$ cat config.mk
export PLATFORM = asap7
export DESIGN_NAME = multi_lane_pipe
export DESIGN_NICKNAME = d
export VERILOG_FILES = /design/src/rtl/multi_lane_pipe.sv
export SDC_FILE = /design/constraint.sdc
export NUM_CORES = 1
export LEC_CHECK = 0
export ABC_AREA = 0
export BUFFER_PORTS_ARGS = -buffer_cell BUFx4_ASAP7_75t_R
export CORE_UTILIZATION = 55
export CORNER = BC
export DETAILED_ROUTE_END_ITERATION = 6
export GPL_ROUTABILITY_DRIVEN = 0
export PLACE_DENSITY = 0.88
export SLEW_MARGIN = 25
export SYNTH_ARGS = -nofsm -noshare
export SYNTH_HDL_FRONTEND = slang
export SYNTH_SLANG_ARGS = --single-unit
$ cat constraint.sdc
# times in ps, capacitances in fF
create_clock -name i_clk -period 380 [get_ports i_clk]
set_clock_uncertainty 15 [all_clocks]
set_input_delay 38 -clock i_clk [delete_from_list [all_inputs] [get_ports i_clk]]
set_output_delay 38 -clock i_clk [all_outputs]
set_load 5 [all_outputs]
$ cat src/rtl/multi_lane_pipe.sv
// Multi-lane pipeline: each lane is a stage-1 register feeding a show-ahead FIFO.
// Lanes are fully independent; only the clock, reset and flush are shared.
module multi_lane_pipe #(
    parameter int unsigned NUM_CH = 2,
    parameter int unsigned DATA_W = 8,
    parameter int unsigned DEPTH  = 4,
    parameter int unsigned CNT_W  = 16,
    localparam int unsigned LVL_W = $clog2(DEPTH + 2)
) (
    input  logic                     i_clk,
    input  logic                     i_rst_n,
    input  logic [NUM_CH-1:0]        i_valid,
    output logic [NUM_CH-1:0]        o_ready,
    input  logic [NUM_CH*DATA_W-1:0] i_data,
    output logic [NUM_CH-1:0]        o_valid,
    input  logic [NUM_CH-1:0]        i_ready,
    output logic [NUM_CH*DATA_W-1:0] o_data,
    input  logic [NUM_CH-1:0]        i_ch_en,
    input  logic                     i_flush,
    output logic [NUM_CH*LVL_W-1:0]  o_level,
    output logic [NUM_CH*CNT_W-1:0]  o_xfer_cnt
);

    localparam int unsigned AW = $clog2(DEPTH);
    // Extra wrap bit distinguishes full from empty when the indices match.
    localparam int unsigned PW = AW + 1;

    for (genvar k = 0; k < NUM_CH; k++) begin : g_lane
        logic              s1_valid_q, s1_valid_d;
        logic [DATA_W-1:0] s1_data_q, s1_data_d;
        logic [PW-1:0]     wptr_q, wptr_d;
        logic [PW-1:0]     rptr_q, rptr_d;
        logic [PW-1:0]     count;
        logic [CNT_W-1:0]  cnt_q, cnt_d;
        logic [DATA_W-1:0] mem_q [DEPTH];
        logic              full, empty, pop, move, ready, accept;

        // Handshake decode for this lane.
        always_comb begin
            count  = wptr_q - rptr_q;
            empty  = (wptr_q == rptr_q);
            full   = (count == PW'(DEPTH));
            pop    = !empty && i_ready[k];
            // Stage 1 may enter a full FIFO when the head leaves on the same edge.
            move   = s1_valid_q && (!full || pop);
            // Gated by reset so upstream never sees ready while the lane is held.
            ready  = i_rst_n && i_ch_en[k] && !i_flush && (!s1_valid_q || move);
            accept = i_valid[k] && ready;
        end

        // Next-state for stage 1, pointers and transfer counter; flush wins over all.
        always_comb begin
            s1_valid_d = s1_valid_q;
            s1_data_d  = s1_data_q;
            wptr_d     = wptr_q;
            rptr_d     = rptr_q;
            cnt_d      = cnt_q;
            if (i_flush) begin
                s1_valid_d = 1'b0;
                wptr_d     = '0;
                rptr_d     = '0;
            end else begin
                if (accept) begin
                    s1_valid_d = 1'b1;
                    s1_data_d  = i_data[k*DATA_W +: DATA_W];
                end else if (move) begin
                    s1_valid_d = 1'b0;
                end
                if (move) begin
                    wptr_d = wptr_q + PW'(1);
                end
                if (pop) begin
                    rptr_d = rptr_q + PW'(1);
                    cnt_d  = cnt_q + CNT_W'(1);
                end
            end
        end

        // Lane control state with asynchronous reset.
        always_ff @(posedge i_clk or negedge i_rst_n) begin
            if (!i_rst_n) begin
                s1_valid_q <= 1'b0;
                s1_data_q  <= '0;
                wptr_q     <= '0;
                rptr_q     <= '0;
                cnt_q      <= '0;
            end else begin
                s1_valid_q <= s1_valid_d;
                s1_data_q  <= s1_data_d;
                wptr_q     <= wptr_d;
                rptr_q     <= rptr_d;
                cnt_q      <= cnt_d;
            end
        end

        // FIFO storage; contents are don't-care after reset so no reset here.
        always_ff @(posedge i_clk) begin
            if (move && !i_flush) begin
                mem_q[wptr_q[AW-1:0]] <= s1_data_q;
            end
        end

        assign o_ready[k]                     = ready;
        assign o_valid[k]                     = !empty;
        assign o_data[k*DATA_W +: DATA_W]     = mem_q[rptr_q[AW-1:0]];
        assign o_level[k*LVL_W +: LVL_W]      = LVL_W'(count) + LVL_W'(s1_valid_q);
        assign o_xfer_cnt[k*CNT_W +: CNT_W]   = cnt_q;
    end

endmodule

Word level (Yosys, flattened, before mapping)

Memories as Yosys holds them, arrays and structs flattened.
Index checks and enable logic that the tools add are counted.

Eq/ne operators: 4
Reduce and logical (&&, ||, !) cells: 35
Add/sub/neg operators: 10
Muxes and demuxes: 18
Bitwise operators: 1

Operators with widths:

| cell                                                             | count |
|---|---|
| 16-bit by 1-bit adder with 16-bit output (second input constant) | 2 |
| 3-bit two-way mux                                                | 8 |
| 1-bit logical AND                                                | 14 |
| 3-bit by 1-bit adder with 3-bit output (second input constant)   | 4 |
| 1-bit two-way mux                                                | 10 |
| 2-bit AND reduction                                              | 4 |
| 2-bit nonzero test                                               | 4 |
| 1-bit logical NOT                                                | 7 |
| 3-bit by 1-bit adder with 3-bit output                           | 2 |
| 3-bit equality test                                              | 2 |
| 3-bit equality test (second input constant)                      | 2 |
| 3-bit nonzero test                                               | 2 |
| 3-bit subtractor                                                 | 2 |
| 1-bit logical OR                                                 | 4 |
| 1-bit inverter                                                   | 1 |

Memories kept: 2
Input bits: 25
Bits in writable memories: 64
Flip-flop bits (word level): 62

Memory list:

| name            | words | bits a word | rd ports | clocked after memory_dff | write ports | RTL line | RTL |
|---|---|---|---|---|---|---|---|
| g_lane[0].mem_q | 4     | 8           | 1        | 0                        | 1           | 35       | `logic [DATA_W-1:0] mem_q [DEPTH];` |
| g_lane[1].mem_q | 4     | 8           | 1        | 0                        | 1           | 35       |  |

Longest topological paths before layout

Gate-level depths: netlist of the first run.

Word-level depth: 10
Gate-level depth with buffers: 10

Worst setup path before layout of the first run

No wires, ideal clock.

Path type: reg-to-output
From: reg g_lane[0].rptr_q[1]
To: out o_ready[0]
Setup slack: 57.8 ps
Arrival: 269.2 ps
Buffers on the path: 4
Cell stages (with the launch flop): 11
Path through: DFFASRHQNx1 -> BUFx3 -> BUFx2 -> INVx1 -> FAx1 -> INVx1 -> AND2x2 -> OAI21x1 -> BUFx2 -> OA21x2 -> BUFx2

Word-level cells in the longest chain between the ends: 7
Elaborated cells on any way between the ends: 10

RTL lines:

| what                                                     | RTL line | RTL |
|---|---|---|
| start, declared                                          | 32       | `logic [PW-1:0] rptr_q, rptr_d;` |
| start signal, assigned                                   | 91       | `rptr_q <= rptr_d;` |
| 3-bit subtractor or 3-bit equality test (tied branches)  | 40, 41   |  |
| 3-bit equality test or 1-bit logical NOT (tied branches) | 42, 43   |  |
| 1-bit logical NOT or 1-bit logical AND (tied branches)   | 45, 43   |  |
| 1-bit logical OR *                                       | 45       | `move = s1_valid_q && (!full \|\| pop);` |
| 1-bit logical AND *                                      | 45       |  |
| 1-bit logical OR *                                       | 47       | `ready = i_rst_n && i_ch_en[k] && !i_flush && (!s1_valid_q \|\| move);` |
| 1-bit logical AND *                                      | 47       |  |
| end, declared                                            | 13       | `output logic [NUM_CH-1:0] o_ready,` |

Mark *: on every way between the ends. The rest lies on a longest branch, timed or not.

Worst setup path in the final report of the first run

From: reg g_lane[0].rptr_q[0]
To: out o_ready[0]

Same word-level chain as after synthesis.

==> summary by stage, run 1 <==
Outcome
The run finished with clean final reports.

Yosys
The synthesized netlist contains 30 unique library cells. The most used flip-flop cell after synthesis is DFFHQNx1_ASAP7_75t_R. The mean area per synthesized cell is 0.144 um^2. For this run, the number of Yosys warnings is 1. Of all flip-flops after synthesis, the portion carrying an async set or reset was 49.2%. The synthesized design contains 126 register bits. The synthesized netlist cell count is 650. For this run, the register share of the synthesized area comes to 45.1%. Summing every instance area after synthesis gives 93.5 um^2.

STA
For the pin with the worst max-slew slack, the measured transition is 117 ps. Setup repair after global routing left no endpoint under its margin. The maximum achievable frequency is 2.82 GHz. The number of hold violations in the final report is 0.

Of the available clock period, the critical path in the final layout requires 93.3%. The least setup slack across all paths after layout is 25.6 ps. Setup violations remaining at the end of the flow were counted as 0. The remaining max-slew budget at the tightest pin is 63.5%. The clock period minus final worst setup slack is 354 ps. The final sum of negative setup slack is 0 ps.

The number of max-slew violations in the final report is 0.

Clock network
The number of buffers inserted for hold repair after clock tree synthesis is 50. The register clock-pin slew on the reported worst setup and hold paths is 11 ps. For the worst-skew pair, the clock arrives at the later sink with an insertion delay of 62 ps. The CTS H-tree depth is 4. The CTS tree is done. The tree built by TritonCTS fans out to 126 sinks. Clock tree synthesis inserted a total of 17 buffers. The post-CTS setup buffer count is 0. The maximum count of clock buffers along a single path is 2.

After clock tree synthesis, the repair step resized 0 gates. The clock root buffer is BUFx4_ASAP7_75t_R.

Global routing
Summed over all layers, the global routing overflow is 0. The global-route usage over all layers is 10.2%. The wire length of the first global-routing pass is 3.01 mm. The number of global-route vias before repair is 6305. Entering global routing, the biggest net connects 35 pins.

Route
The detailed-router iteration count before antenna repair is 4. In this run the remaining antenna-violating nets after routing total 0. After detailed routing, the number of remaining DRC violations is 0. The routed layout has 6557 vias. The routed wirelength normalized by instance count is 1.96 um.

After detailed routing, the number of vias per cell comes to 6.98. Wires add up to 1.85 mm. In this run, the number of DRC markers left after iteration 0 of detailed routing was 203.

Die
The die covers 226 um^2. In this run the vertical extent of the chip is 15.0 um. Measured along the x axis, the die boundary spans 15.0 um. The area of the core region is 164 um^2.

Once the floorplan was initialized, standard cells occupied 56.9% of the core. The number of top-level pins is 83. The number of rows in the core area is 47.

Final layout
The net total in the final layout is 860. Counting the fill cells in the layout gives 717. Of the cells placed in the final design, the portion with a size suffix greater than 1 is 33.0%. Summing all multi-input logic gate instances after layout gives 45.1 um^2. The number of antenna repair diodes is 0. The area added between synthesis and finish is 22.6%. The number of standard cells in the layout, taps in and fillers out is 940. The sequential cells in the finished layout cover a total of 42.2 um^2. The utilization of the core after routing is 69.7%.

Power and ir drop
The power density over the cells is 15200 mW/mm^2. Summed over all cells, the static leakage comes to 68.2 nW. The peak ir drop on the vdd network is 4740 uV.

Hold path
The worst hold path begins at i_flush. The type of the tightest min-delay check is in2reg.

Setup path
The kind of capture point of the worst setup path is an output port. The worst setup path is of the reg2out kind. The worst setup slack for register-to-register paths is 64 ps. The largest fanout of any net on the critical path is 12. For the worst setup path, the data required time is 327 ps.

STA classifies the critical path startpoint as a flip-flop. The arrival time of the worst setup path is 301 ps. The worst register-to-register path begins at g_lane[0].rptr_q[0]$_DFFE_PN0P_. The most critical setup path has its startpoint at g_lane[0].rptr_q[0]$_DFFE_PN0P_.

Placed design
The number of placed cells counting well taps is 857. The detailed-placement wirelength estimate is 1.31 mm. Port buffering added 82 buffers. Timing analysis after detailed placement gives a worst setup slack of 71.3 ps.

Job
The total of max-cap violations is 0.
-- flip-flops by register name, summed over array words and instances, names as in the netlist --
signal,count
g_lane.wptr_q,6
g_lane.s1_data_q,16
g_lane.mem_q,64
g_lane.cnt_q,32
g_lane.rptr_q,6
g_lane.s1_valid_q,2
-- logic make-up (layout without fill, tap and decap cells) --
family | count (synthesis) | after routing | synth area share [%]
compound gates | 173 | 173 | 21.1
xor+xnor | 45 | 45 | 7.83
fa+ha+maj | 2 | 2 | 0.437
buf+inv | 109 | 244 | 6.59
flops | 126 | 126 | 45.1
other cells | 1 | 62 | 0.0468
simple gates | 194 | 194 | 18.9
-- cell usage after synthesis, types with 3 or more instances --
cell                      n  area [um^2]
AND3x1_ASAP7_75t_R       62         5.42
OA21x2_ASAP7_75t_R       18         1.84
DFFASRHQNx1_ASAP7_75t_R  62         23.5
OAI21x1_ASAP7_75t_R      19         2.22
AO22x1_ASAP7_75t_R       16         2.10
AO21x1_ASAP7_75t_R       33         2.89
OA211x2_ASAP7_75t_R      18         2.10
OR3x1_ASAP7_75t_R        17         1.49
NOR2x1_ASAP7_75t_R       35         3.06
BUFx2_ASAP7_75t_R        31         2.26
OR5x1_ASAP7_75t_R         6        0.700
NAND2x1_ASAP7_75t_R      26         2.27
AOI21x1_ASAP7_75t_R      64         7.46
AND2x2_ASAP7_75t_R       17         1.49
XNOR2x2_ASAP7_75t_R      33         5.29
INVx1_ASAP7_75t_R        72         3.15
NAND3x1_ASAP7_75t_R       3        0.481
AO31x2_ASAP7_75t_R        4        0.933
XNOR2x1_ASAP7_75t_R       7         1.22
OR2x2_ASAP7_75t_R        11        0.962
OR4x1_ASAP7_75t_R        13         1.33
DFFHQNx1_ASAP7_75t_R     64         18.7
BUFx6f_ASAP7_75t_R        4        0.583
XOR2x2_ASAP7_75t_R        5        0.802
-- worst max-delay path: stages, from the launching register on --
cell	delay, ps
DFFASRHQNx1_ASAP7_75t_R	39
BUFx3_ASAP7_75t_R	22
INVx1_ASAP7_75t_R	22
AND2x2_ASAP7_75t_R	24
FAx1_ASAP7_75t_R	24
INVx1_ASAP7_75t_R	20
AND2x2_ASAP7_75t_R	21
OAI21x1_ASAP7_75t_R	21
OA21x2_ASAP7_75t_R	22
BUFx4_ASAP7_75t_R	21
-- per-layer routing --
metal,vias to the layer above,track usage (%),wire [um]
M4,63,3.71,197
M3,413,20.7,947
M5,0,2.86,47
M6,0,0,0
M2,3593,22.8,653
M1,2488,-,-
M7,-,0,0
-- report_power, final --
part | switching [W] | internal (W) | total, W
sequential | 0.0000878 | 0.000552 | 0.000640
combinational | 0.000234 | 0.000237 | 0.000470
clock | 0.000212 | 0.000417 | 0.000629
-- area by class of cell --
class / count / share of cell area, %
Tap cell: 94 / 2.39
Multi-Input combinational cell: 414 / 39.4
Timing Repair Buffer: 140 / 11.1
Sequential cell: 126 / 36.8
Clock inverter: 4 / 0.305
Clock buffer: 28 / 4.94
Inverter: 72 / 2.75
Tie cell: 62 / 2.37
-- path summary, 6_finish.rpt --
check | endpoint | cells after the start
worst max register to register | g_lane[0].mem_q[0][1]$_DFFE_PP_ | 10
min in group asynchronous | g_lane[0].cnt_q[6]$_DFFE_PN0P_ | 4
worst min-delay path | g_lane[1].cnt_q[0]$_DFFE_PN0P_ | 3
worst max-delay path | o_ready[0] | 9
max in group asynchronous | g_lane[0].wptr_q[0]$_DFFE_PN0P_ | 4
worst min register to register | g_lane[0].mem_q[2][2]$_DFFE_PP_ | 1
-- cell usage in the layout, fill, tap and decap left out, drive strengths merged, types with 16 or more instances in the layout --
| cell | instances |
|---|---|
| TIEHI | 62 |
| AOI21 | 64 |
| OAI21 | 19 |
| AND2 | 17 |
| OR3 | 17 |
| AO21 | 33 |
| OA211 | 18 |
| INV | 76 |
| AND3 | 62 |
| BUF | 168 |
| DFFHQN | 64 |
| NOR2 | 35 |
| XNOR2 | 40 |
| NAND2 | 26 |
| DFFASRHQN | 62 |
| AO22 | 16 |
| OA21 | 18 |
-- through the flow --
step	hold slack, ps	area (um^2)	power, W
3_5_place_dp	21.1	105	0.00110
3_3_place_gp	21.0	105	0.00109
4_1_cts	0.900	115	0.00174
6_report	2.19	115	0.00174
5_1_grt	0.605	115	0.00178
2_1_floorplan	6.10	96.2	0.000951
(Power assumes the default switching activity.)
==> inputs of run 2 (changes only) <==
Settings changed: CORE_UTILIZATION 55 to 50, HOLD_SLACK_MARGIN set to 3.0, PLACE_DENSITY 0.88 to 0.83.
==> summary by stage, run 2 (synthesized netlist as in run 1, its figures left out) <==
Outcome
The flow ran to the end, and the final reports show no timing, DRC or antenna violations.

Setup path
In this run the number of cells on the critical path is 7. The startpoint of the worst setup timing path is g_lane[1].rptr_q[0]$_DFFE_PN0P_. The critical path in this run is classified as reg2out. The number of cells traversed by the worst register-to-register path is 9. Data on the critical path arrives at its endpoint at 309 ps. The largest fanout of any net on the critical path is 12. The last element of the critical path is o_level[5]. The worst setup slack for register-to-register paths is 59 ps. On the critical path, the stage with the largest delay is an instance of FAx1_ASAP7_75t_R. In this design, the stage delay of the slowest critical-path cell is 70 ps.

In this run the critical register-to-register path is launched from g_lane[1].rptr_q[0]$_DFFE_PN0P_. The type of origin of the critical path is a flip-flop. The count of buffer and inverter cells on the critical path is 3. The worst flop-to-flop path endpoint is g_lane[1].mem_q[0][1]$_DFFE_PP_. The cell family with the largest share of critical-path delay is buffers and inverters. The worst setup path is captured at an output port.

Walking the worst path, the cells encountered are BUFx3 > INVx1 > NAND2x1 > FAx1 > OR3x1 > XNOR2x2 > BUFx4. The required arrival time at the worst endpoint is 327 ps.

Final layout
The leading cell type in the layout, fill and taps excluded is BUFx4_ASAP7_75t_R. The area taken by multi-input logic gates is 45.1 um^2. At the end of the flow the core is filled with cells to 62.2%. The finished layout holds 949 standard cells, fillers aside. The total of fill cells in the finished design is 855. The sequential cells in the finished layout cover a total of 42.2 um^2. The finished cells cover 114 um^2. The proportion of layout cells with a drive suffix above 1 is 33.2%. The area added between synthesis and finish is 22.1%. The number of antenna diodes in the final layout is 0. The top cell types in the final layout, fill and taps aside, are 83 x BUFx4_ASAP7_75t_R, 72 x INVx1_ASAP7_75t_R, 64 x AOI21x1_ASAP7_75t_R, 64 x DFFHQNx1_ASAP7_75t_R. The final layout contains 864 nets. The flip-flop count of the largest register, all copies and words added is 64.

Clock network
The CTS tree is done. The number of gates resized after CTS is 0. The H-tree generated during clock tree synthesis spans 4 levels. The register clock-pin slew on the reported worst setup and hold paths is 11 ps.

CTS placed an instance of BUFx4_ASAP7_75t_R at the clock tree root. The clock passes through at most 2 buffers. Clock latency on the worst-skew pair, taken at its later pin, is 62 ps.

The tree built by TritonCTS fans out to 126 sinks. Buffers inserted during clock tree synthesis total 17.

Placed design
After detailed placement, the design holds a cell count of 863. The detailed-placement wirelength estimate is 1.24 mm. The number of buffers inserted by port buffering is 82. Timing analysis after detailed placement gives a worst setup slack of 61.3 ps.

After detailed placement, the total cell area comes to 105 um^2.

Route
After detailed routing, the average wire length per cell comes to 1.91 um. Dividing the detail-routed via count by the number of cells gives 6.84. Wires add up to 1.81 mm. Detailed routing inserted a total of 6488 vias. For this run, design rule violations remaining after detail routing come to 0.

The detailed-router iteration count before antenna repair is 4. The first routing iteration left 174 violations. The post-detailed-route count of antenna-violating nets is 0.

Power and ir drop
Across the VDD grid, the largest voltage drop is 4300 uV. The power density over the cells is 14500 mW/mm^2. The static power due to leakage is 67.6 nW.

Die
The number of rows in the core area is 50. The initial core utilization is 50.9%. The vertical die dimension is 15.7 um. The die area is 246 um^2. The die width is 15.7 um. The floorplan step defined a core boundary enclosing 184 um^2. The number of top-level pins is 83.

STA
The number of max-slew violations in the final report came to 0. The remaining max-slew budget at the tightest pin is 50.2%. The final clock period utilization by the worst path is 95.1%. Setup repair after global routing left no endpoint under its margin. The final sum of negative setup slack is 0 ps.

The number of hold violations in the final report is 0. The clock period minus final worst setup slack is 362 ps. Setup slack closes at 18.5 ps. Based on the critical path, the design can be clocked at up to 2.77 GHz.

Setup violations remaining at the end of the flow were counted as 0. The transition time at the pin with the least slew margin is 159 ps.

Global routing
The global-route usage over all layers is 9.35%. Entering global routing, the biggest net connects 48 pins. The first global-routing pass estimated 2.96 mm of wire. The total overflow reported by the global router is 0. The number of global-route vias before repair is 6127.

Hold path
Along the worst hold path, the cell count comes to 4. The min-delay analysis places its worst path in the category in2reg.

Job
The total of max-cap violations is 0.
[run 2: final cells by class]
class / count / area share [%]
well taps: 100 / 2.55
clock buffers: 27 / 4.25
multi-input cells: 414 / 39.5
flip-flops and latches: 126 / 36.9
repair buffers: 144 / 11.4
clock inverters: 4 / 0.255
tie cells: 62 / 2.37
inverters: 72 / 2.76
[run 2: how the worst min path moves through the flow]
stage,from,to
floorplan,i_rst_n,g_lane[0].cnt_q[0]$_DFFE_PN0P_
global placement,g_lane[0].mem_q[2][7]$_DFFE_PP_,g_lane[0].mem_q[2][7]$_DFFE_PP_
detailed placement,g_lane[0].mem_q[2][7]$_DFFE_PP_,g_lane[0].mem_q[2][7]$_DFFE_PP_
CTS,i_valid[0],g_lane[0].s1_data_q[7]$_DFFE_PN0P_
global route,i_ready[0],g_lane[0].wptr_q[0]$_DFFE_PN0P_
finish,i_ready[0],g_lane[0].wptr_q[0]$_DFFE_PN0P_
[run 2: worst register-to-register path: cells and delay by family (launching register included)]
kind	cells	stage delay [ps]
compound gates	2	40
simple gates	3	106
buf+inv	3	82
fa+ha+maj	1	35
flops	1	38
[run 2: report_power, final]
part,internal (W),leakage (nW),switching (W)
Combinational,0.000237,47.8,0.000231
Sequential,0.000552,15.1,0.0000868
Clock,0.000349,4.68,0.000204
[run 2: layer usage]
layer / routed length (um) / vias up / global-route usage [%]
M3: 872 / 434 / 18.3
M5: 55 / 0 / 2.82
M2: 666 / 3493 / 21.5
M1: - / 2497 / -
M6: 0 / 0 / 0
M7: 0 / - / 0
M4: 215 / 64 / 3.16
[run 2: what timing repair did]
action,4_1_cts,5_1_grt
setup buffers,0,0
hold buffers,55,0
hold endpoints to repair,80,0
[run 2: through the flow]
step | total power (W) | hold WS (ps)
CTS | 0.00166 | 6.20
detailed placement | 0.00110 | 20.5
global route | 0.00170 | 5.73
floorplan | 0.000951 | 6.10
finish | 0.00166 | 7.80
global placement | 0.00109 | 20.5
